<file path="src/rtl/vec_seq_pkg.sv">
// Shared types and constants for the vector memory sequencer.
package vec_seq_pkg;
  typedef enum logic [2:0] {IDLE, STORE, LOAD, DRAIN, COMMIT} state_e;
  localparam int BEATS  = 8;
  localparam int LANE_W = $clog2(BEATS);
endpackage

</file>
<file path="src/rtl/vector_mem_sequencer_if.sv">
// Request, scalar memory and vector register file signals of the sequencer.
interface vector_mem_sequencer_if #(parameter int N = 32, parameter int V = 256, parameter int R = 5);
  logic         start;
  logic         is_store;
  logic [N-1:0] base_addr;
  logic [R-1:0] wa3;
  logic [V-1:0] store_data;
  logic         stall;
  logic         done;
  logic [N-1:0] mem_addr;
  logic         mem_we;
  logic [N-1:0] mem_wd;
  logic [N-1:0] mem_rd;
  logic         vwe;
  logic [R-1:0] vwa;
  logic [V-1:0] vwd;

  modport master (output start, is_store, base_addr, wa3, store_data, mem_rd,
                  input  stall, done, mem_addr, mem_we, mem_wd, vwe, vwa, vwd);
  modport slave  (input  start, is_store, base_addr, wa3, store_data, mem_rd,
                  output stall, done, mem_addr, mem_we, mem_wd, vwe, vwa, vwd);
endinterface

</file>
<file path="src/rtl/vector_lane_buffer.sv">
// Vector assembly register: one N-bit lane per beat, per-lane write enable, sync clear.
module vector_lane_buffer import vec_seq_pkg::*; #(
  parameter int N = 32,
  parameter int V = 256
) (
  input  logic             clk,
  input  logic             rst,
  input  logic             clr,
  input  logic [BEATS-1:0] we,
  input  logic [N-1:0]     wd,
  output logic [V-1:0]     q
);
  logic [BEATS-1:0][N-1:0] lane_q, lane_d;

  always_comb begin
    lane_d = lane_q;
    for (int i = 0; i < BEATS; i++) begin
      if (clr)        lane_d[i] = '0;
      else if (we[i]) lane_d[i] = wd;
    end
  end

  always_ff @(posedge clk or posedge rst) begin
    if (rst) lane_q <= '0;
    else     lane_q <= lane_d;
  end

  assign q = lane_q;
endmodule

</file>
<file path="src/rtl/vector_mem_sequencer.sv">
// Splits one vector load/store into BEATS word accesses on a scalar memory port.
module vector_mem_sequencer import vec_seq_pkg::*; #(
  parameter int N = 32,
  parameter int V = 256,
  parameter int R = 5
) (
  input logic                   clk,
  input logic                   rst,
  vector_mem_sequencer_if.slave bus
);
  state_e              state_q, state_d;
  logic [LANE_W-1:0]   cnt_q, cnt_d;
  logic                is_store_q, is_store_d;
  logic [N-1:0]        base_q, base_d;
  logic [R-1:0]        wa3_q, wa3_d;
  logic [V-1:0]        sd_q, sd_d;
  logic                accept;
  logic [BEATS-1:0]    lane_we;
  logic [V-1:0]        lanes;

  assign accept = (state_q == IDLE) && bus.start;

  always_comb begin
    state_d    = state_q;
    cnt_d      = cnt_q;
    is_store_d = is_store_q;
    base_d     = base_q;
    wa3_d      = wa3_q;
    sd_d       = sd_q;
    case (state_q)
      IDLE: if (bus.start) begin
        state_d    = bus.is_store ? STORE : LOAD;
        cnt_d      = '0;
        is_store_d = bus.is_store;
        base_d     = {bus.base_addr[N-1:2], 2'b00};
        wa3_d      = bus.wa3;
        sd_d       = bus.store_data;
      end
      STORE: begin
        cnt_d = cnt_q + LANE_W'(1);
        if (cnt_q == LANE_W'(BEATS-1)) state_d = COMMIT;
      end
      LOAD: begin
        cnt_d = cnt_q + LANE_W'(1);
        if (cnt_q == LANE_W'(BEATS-1)) state_d = DRAIN;
      end
      DRAIN:   state_d = COMMIT;
      COMMIT:  state_d = IDLE;
      default: state_d = IDLE;
    endcase
  end

  always_ff @(posedge clk or posedge rst) begin
    if (rst) begin
      state_q    <= IDLE;
      cnt_q      <= '0;
      is_store_q <= 1'b0;
      base_q     <= '0;
      wa3_q      <= '0;
      sd_q       <= '0;
    end else begin
      state_q    <= state_d;
      cnt_q      <= cnt_d;
      is_store_q <= is_store_d;
      base_q     <= base_d;
      wa3_q      <= wa3_d;
      sd_q       <= sd_d;
    end
  end

  // Read data trails its address by one cycle, so beat cnt-1 lands while cnt is issued.
  always_comb begin
    lane_we = '0;
    if (state_q == LOAD && cnt_q != '0) lane_we[cnt_q - LANE_W'(1)] = 1'b1;
    else if (state_q == DRAIN)          lane_we[BEATS-1] = 1'b1;
  end

  vector_lane_buffer #(.N(N), .V(V)) u_buf (
    .clk(clk), .rst(rst), .clr(accept), .we(lane_we), .wd(bus.mem_rd), .q(lanes)
  );

  assign bus.stall    = (state_q inside {STORE, LOAD, DRAIN}) || (accept && !rst);
  assign bus.mem_we   = (state_q == STORE);
  assign bus.mem_addr = (state_q inside {STORE, LOAD}) ? base_q + N'({cnt_q, 2'b00}) : '0;
  assign bus.mem_wd   = (state_q == STORE) ? sd_q[int'(cnt_q)*N +: N] : '0;
  assign bus.done     = (state_q == COMMIT);
  assign bus.vwe      = (state_q == COMMIT) && !is_store_q;
  assign bus.vwa      = bus.vwe ? wa3_q : '0;
  assign bus.vwd      = bus.vwe ? lanes : '0;
endmodule

</file>
<file path="src/flat_wrapper.sv">
// flat-port wrapper written by rule: the top's interface ports become plain ports
module vector_mem_sequencer_flat import vec_seq_pkg::*;
#(
  parameter int N = 32,
  parameter int V = 256,
  parameter int R = 5
)
  (clk, rst, bus_start, bus_is_store, bus_base_addr, bus_wa3, bus_store_data, bus_mem_rd, bus_stall, bus_done, bus_mem_addr, bus_mem_we, bus_mem_wd, bus_vwe, bus_vwa, bus_vwd);
  vector_mem_sequencer_if #(.N(N), .V(V), .R(R)) bus_i ();
  input logic clk;
  input logic rst;
  input wire logic [$bits(bus_i.start)-1:0] bus_start;
  input wire logic [$bits(bus_i.is_store)-1:0] bus_is_store;
  input wire logic [$bits(bus_i.base_addr)-1:0] bus_base_addr;
  input wire logic [$bits(bus_i.wa3)-1:0] bus_wa3;
  input wire logic [$bits(bus_i.store_data)-1:0] bus_store_data;
  input wire logic [$bits(bus_i.mem_rd)-1:0] bus_mem_rd;
  output wire logic [$bits(bus_i.stall)-1:0] bus_stall;
  output wire logic [$bits(bus_i.done)-1:0] bus_done;
  output wire logic [$bits(bus_i.mem_addr)-1:0] bus_mem_addr;
  output wire logic [$bits(bus_i.mem_we)-1:0] bus_mem_we;
  output wire logic [$bits(bus_i.mem_wd)-1:0] bus_mem_wd;
  output wire logic [$bits(bus_i.vwe)-1:0] bus_vwe;
  output wire logic [$bits(bus_i.vwa)-1:0] bus_vwa;
  output wire logic [$bits(bus_i.vwd)-1:0] bus_vwd;
  assign bus_i.start = bus_start;
  assign bus_i.is_store = bus_is_store;
  assign bus_i.base_addr = bus_base_addr;
  assign bus_i.wa3 = bus_wa3;
  assign bus_i.store_data = bus_store_data;
  assign bus_i.mem_rd = bus_mem_rd;
  assign bus_stall = bus_i.stall;
  assign bus_done = bus_i.done;
  assign bus_mem_addr = bus_i.mem_addr;
  assign bus_mem_we = bus_i.mem_we;
  assign bus_mem_wd = bus_i.mem_wd;
  assign bus_vwe = bus_i.vwe;
  assign bus_vwa = bus_i.vwa;
  assign bus_vwd = bus_i.vwd;
  vector_mem_sequencer #(.N(N), .V(V), .R(R)) u_core (.clk(clk), .rst(rst), .bus(bus_i));
endmodule
</file>
<file path="config.mk">
export PLATFORM = ihp-sg13g2
export DESIGN_NAME = vector_mem_sequencer_flat
export DESIGN_NICKNAME = d
export VERILOG_FILES = /design/src/rtl/vec_seq_pkg.sv /design/src/rtl/vector_mem_sequencer_if.sv /design/src/rtl/vector_lane_buffer.sv /design/src/rtl/vector_mem_sequencer.sv /design/src/flat_wrapper.sv
export SDC_FILE = /design/constraint.sdc
export NUM_CORES = 2
export LEC_CHECK = 0
export BUFFER_PORTS_ARGS = -buffer_cell sg13g2_buf_1
export CORE_MARGIN = 25
export CORE_UTILIZATION = 49
export DETAILED_ROUTE_END_ITERATION = 8
export PLACE_DENSITY = 0.8
export SYNTH_ARGS = -nofsm -noshare
export SYNTH_HDL_FRONTEND = slang
export SYNTH_SLANG_ARGS = --single-unit
</file>
<file path="constraint.sdc">
create_clock -name clk -period 27 [get_ports clk]
set_input_delay 5.4 -clock clk [delete_from_list [all_inputs] [get_ports clk]]
set_output_delay 5.4 -clock clk [all_outputs]
set_load 0.02 [all_outputs]
</file>
# Word-level counts from Yosys, hierarchy flattened
# Cells that the tools add are included.
word_totals:
  reg_bits: 554
  out_inout_bits: 329
  elab_cells: 85
classes:
  add_sub_neg: 3
  order_cmp: 2
  n_eq_ne: 8
  shifts: 1
  n_mux: 32
  reduce_logical: 25
ops:
  columns: ["op", "count"]
  rows:
  - ["$mux W32", 18]
  - ["$mux W256", 1]
  - ["$shiftx A256 B9 Y32", 1]
  - ["$add A32 B5 Y32", 1]
  - ["$reduce_bool A2 Y1", 10]
  - ["$mux W3", 4]
  - ["$pmux W3 S4", 1]
  - ["$mux W7", 1]
  - ["$eq A3 B2 Y1 const B", 2]
  - ["$eq A3 B3 Y1 const B", 2]
  - ["$pmux W3 S2", 1]
  - ["$reduce_bool A3 Y1", 2]
  - ["$logic_and A1 B1 Y1", 5]
  - ["$mux W5", 1]
  - ["$lt A3 B4 Y1 const B", 1]
  - ["$ne A2 B1 Y1 const B", 2]
  - ["$reduce_and A2 Y1", 2]
  - ["$add A3 B1 Y3 const B", 1]
  - ["$demux W1 S3", 1]
  - ["$eq A3 B1 Y1 const B", 1]
  - ["$ge A3 B1 Y1 const B", 1]
  - ["$logic_not A3 Y1", 1]
  - ["$mux W1", 3]
  - ["$reduce_and A3 Y1", 1]
  - ["6 further kinds", 7]

# Longest topological paths before layout
logic_depth:
  ltp_word: 8
  ltp_mapped: 10
  ltp_nobuf: 5

# By module
# From an unflattened synthesis, not the netlist that was laid out.
hier_totals:
  hier_cells: 2657
  area_unflattened_um2: 53353.6
by_module_without_submodules:
  columns: ["module", "n_inst", "cells_per_inst", "area_each_um2"]
  rows:
  - ["vector_mem_sequencer", 1, 1515, 29889.7]
  - ["vector_lane_buffer", 1, 1142, 23463.8]

# Least setup slack after synthesis
# OpenSTA, ideal clock, no wires.
synth_timing:
  path_kind: "in2out"
  start: "in rst"
  end: "out bus_stall"
  arrival_ns: 14.261
  slack_ns: 7.339
  cell_stages: 3
  n_path_buf: 0
  cell_sequence: "inv_1 nand2_1 a21oi_1"
synth_between:
  elab_chain_cells: 3
synth_lines:
  columns: ["element", "line", "text"]
  rows:
  - ["from (decl)", "flat_wrapper.sv:11", "input logic rst;"]
  - ["$logic_not A1 Y1 (no line)", null, null]
  - ["$logic_and A1 B1 Y1", "vector_mem_sequencer.sv:82", "assign bus.stall = (state_q inside {STORE, LOAD, DRAIN}) || (accept && !rst);"]
  - ["$logic_or A1 B1 Y1", "vector_mem_sequencer.sv:82", null]
  - ["to (decl)", "flat_wrapper.sv:18", "output wire logic [$bits(bus_i.stall)-1:0] bus_stall;"]
# Every way passes these cells.

# Worst setup path after layout
# Same ends and word-level chain as after synthesis.

==> impl_metrics.tcl <==
set metrics [dict create \
    synthFlopType "dfrbpq_1" \
    holdBufCountCts 0 \
    cts_resized 0 \
    cp_max_fo 7 \
    pre_cts_ws_ns 15.56 \
    hold_viol_final 0 \
    cts_tree "built" \
    ant_nets 0 \
    p_comb_share_pct 24.0 \
    cap_viol_max_count 0 \
    power.density_nw_per_um2 55.83 \
    syn_avg_cell_area_um2 19.37 \
    antenna_found_initial 0 \
    min_path_type "register to register" \
    pwr-share-seq_pct 51.8 \
    leakage_uw 2.877 \
    fillers 4770 \
    clk_latency_ns 0.34 \
    clockPowerShare_pct 24.2 \
    synth_cells 2492 \
    setup_violations 0 \
    ys_seq_area_share_pct 56.22 \
    switchingPower_uw 758.8 \
    slowest_stage "buf_1" \
    skew_ns 0.02193 \
    drv_slew 0 \
    p_int_uw 2456 \
    worstHoldStart "u_core.u_buf.q[66]$_DFFE_PP0P_" \
    endpoint_kind "primary output" \
    hold_depth 2 \
    ys_types 33 \
    critical-path-max-stage-delay_ns 0.18 \
    cts_setup_buffers 0 \
    portBuffers 653 \
    drv_fanout 1 \
    hpwl_um 99170 \
    grt_pass1_vias 21610 \
    cts_buffer_depth 3 \
    cts_buffers 87 \
    grt_max_degree 17 \
    yosys-top-cells-area "dfrbpq_1 (56%), mux2_1 (11%), nand2_1 (8.5%)" \
    root_buffer "buf_16" \
    period_share_pct 42.19 \
    reg2reg_setup_slack_ns 24.06 \
    via_per_inst 6.191 \
    drive_gt1_share_pct 3.093 \
    vias 20620 \
    violations "max-fanout violations" \
    start_util_pct 49.69 \
    fin_area_um2 57630 \
    critPathLaunch "rst" \
    crit_path_frequent_cell "buf_1" \
    synth_top_area_share_pct 56.22 \
    ys_warn_count 1 \
    grt_use_total_pct 11.64 \
    reg2reg_to "u_core.u_buf.q[71]$_DFFE_PP0P_" \
    diodes 0 \
    outcome "finished, violations left" \
    min_to "u_core.u_buf.q[66]$_DFFE_PP0P_" \
    nNetsFinal 3650 \
    rsz0062_at_grt "no" \
    die-area_um2 132400 \
    crit_required_ns 21.60 \
    pin_count 658 \
    path_clk_slew_ns 0.02 \
    critPathKind "primary input to primary output" \
    drt_iter0_drc 1114 \
    grt_pass1_wl_um 174500 \
    synthToLayoutAreaGrowth_pct 19.39 \
    ys_ff_latch 554 \
    vdd_drop_max_mv 1.165 \
    drc 0 \
    grt_overflow 0 \
    synthTopCellsByCount "nand2_1 (564), dfrbpq_1 (554), a21oi_1 (299)" \
    tapCellCount 0 \
    path_buf_inv 3 \
    max-slew-margin-rel_pct 67.14 \
    holdWs_ns 0.2956 \
    r2r_start "u_core.state_q[2]$_DFFE_PP0P_" \
    die_h_um 363.9 \
    crit_chain "buf_1 -> inv_1 -> nand2_1 -> a21oi_1 -> buf_1" \
    post_dp_cell_area_um2 53190 \
    h-tree-depth 4 \
    synthesis.area_um2 48280 \
    routabilityCongestion 0.6441 \
    fin_setup_tns_ns 0 \
    clock-sinks 554 \
    period_minus_slack_ns 11.39 \
    tightest_slew_ns 0.8239 \
    reg2reg_depth 11 \
    rows 82 \
    core_area_um2 97150 \
    total_power_uw 3218 \
    yosys.area.top_type "dfrbpq_1" \
    synthMostInstantiatedCell "nand2_1" \
    wl_per_cell_um 36.60 \
    cp.arrival_ns 5.99 \
    critPathTopFamily "buffers and inverters" \
    drt-total-wl_um 121900 \
    critPathLaunchType "primary input" \
    setup_slack_ns 15.61 \
    fmax_mhz 87.79 \
    p_sw_share_pct 23.58 \
    drt_pass1_iterations 5 \
    fp.dieW_um 363.9 \
]
==> worst register-to-register path, stage by stage, from the launching register on <==
cell and delay [ns]:
dfrbpq_1 0.17, buf_1 0.14, nor4_1 0.70, buf_1 0.34, buf_1 0.24, buf_1 0.21, buf_1 0.16, buf_1 0.20
buf_1 0.22, buf_1 0.20, buf_1 0.18, a21oi_1 0.06
==> per-stage QoR <==
step           std cells  util [%]
5_1_grt             3330     59.32
3_5_place_dp        3232     54.75
6_report            3330     59.32
2_1_floorplan       2493         -
4_1_cts             3330     59.32
3_3_place_gp        3232     54.75
==> placed cells by master, fill, tap and decap left out, types with 2 or more instances in the layout <==
master    Yosys  layout
mux2_1      287     287
dfrbpq_1    554     554
o21ai_1      15      15
xor2_1        4       4
xnor2_1      21      21
nand2_1     564     564
mux4_1       64      64
nand2b_1     39      39
nand4_1       7       7
or2_1         5       5
nor3_1        8       8
nor4_1       12      12
a21o_1        2       2
nand3_1      11      11
or4_1         2       2
a21oi_1     299     299
or3_1         3       3
buf_16        0      98
tielo         1       2
nor2_1       39      39
buf_1       118     996
nor2b_1       4       4
and2_1      270     270
inv_1        16      16
and4_1        2       2
==> power groups by stage <==
stage          Combinational (uW)  Sequential, uW  Clock, uW
6_report                      774            1670        778
5_1_grt                       838            1690        808
4_1_cts                       775            1660        779
3_5_place_dp                  768            1670          0
3_3_place_gp                  754            1660          0
2_1_floorplan                 624            1650          0
==> layout make-up <==
cell class                 instances  area (um2)  share of cell area [%]
clock buffer                      98        4445                   7.713
timing repair buffer             996        7229                   12.54
tie                                2       14.52                 0.02518
sequential                       554       27140                   47.09
inverter                          16       87.09                  0.1511
multi-input combinational       1664       18720                   32.48
==> routing by layer <==
| layer | vias to the layer above | routed length, um | global-route usage, % |
|---|---|---|---|
| Metal1 | 10470 | - | - |
| Metal2 | 9699 | 58750 | 26.42 |
| Metal3 | 446 | 60060 | 20.46 |
| Metal4 | 4 | 3014 | 0.2001 |
| Metal5 | - | 60 | 0 |
==> flip-flops by register name (all words and copies together), names as in the netlist <==
signal and flops:
u_core.wa3_q 5, u_core.is_store_q 1, u_core.state_q 3, u_core.sd_q 256, u_core.cnt_q 3, u_core.base_q 30, u_core.u_buf.q 256
==> kinds of logic (layout without fill, tap and decap cells) <==
logic type | count (synthesis) | count (layout) | synth area share (%)
AO/OA/AOI/OAI | 317 | 317 | 5.983
multiplexers | 352 | 352 | 15.88
XOR/XNOR | 25 | 25 | 0.7517
buffers and inverters | 273 | 1110 | 4.991
AND/OR/NAND/NOR | 970 | 970 | 16.16
other | 1 | 2 | 0.01503
flip-flops | 554 | 554 | 56.22
==> worst max-delay path by stage <==
| stage | end | slack, ns | cells past startpoint |
|---|---|---|---|
| 3_5_place_dp | bus_stall | 15.56 | 5 |
| 6_report | bus_stall | 15.61 | 5 |
| 4_1_cts | bus_stall | 15.56 | 5 |
| 5_1_grt | bus_stall | 15.50 | 5 |
| 3_3_place_gp | bus_stall | 15.57 | 5 |
| 2_1_floorplan | bus_stall | 7.34 | 3 |
Note: power is estimated with default switching activity, not from simulation.
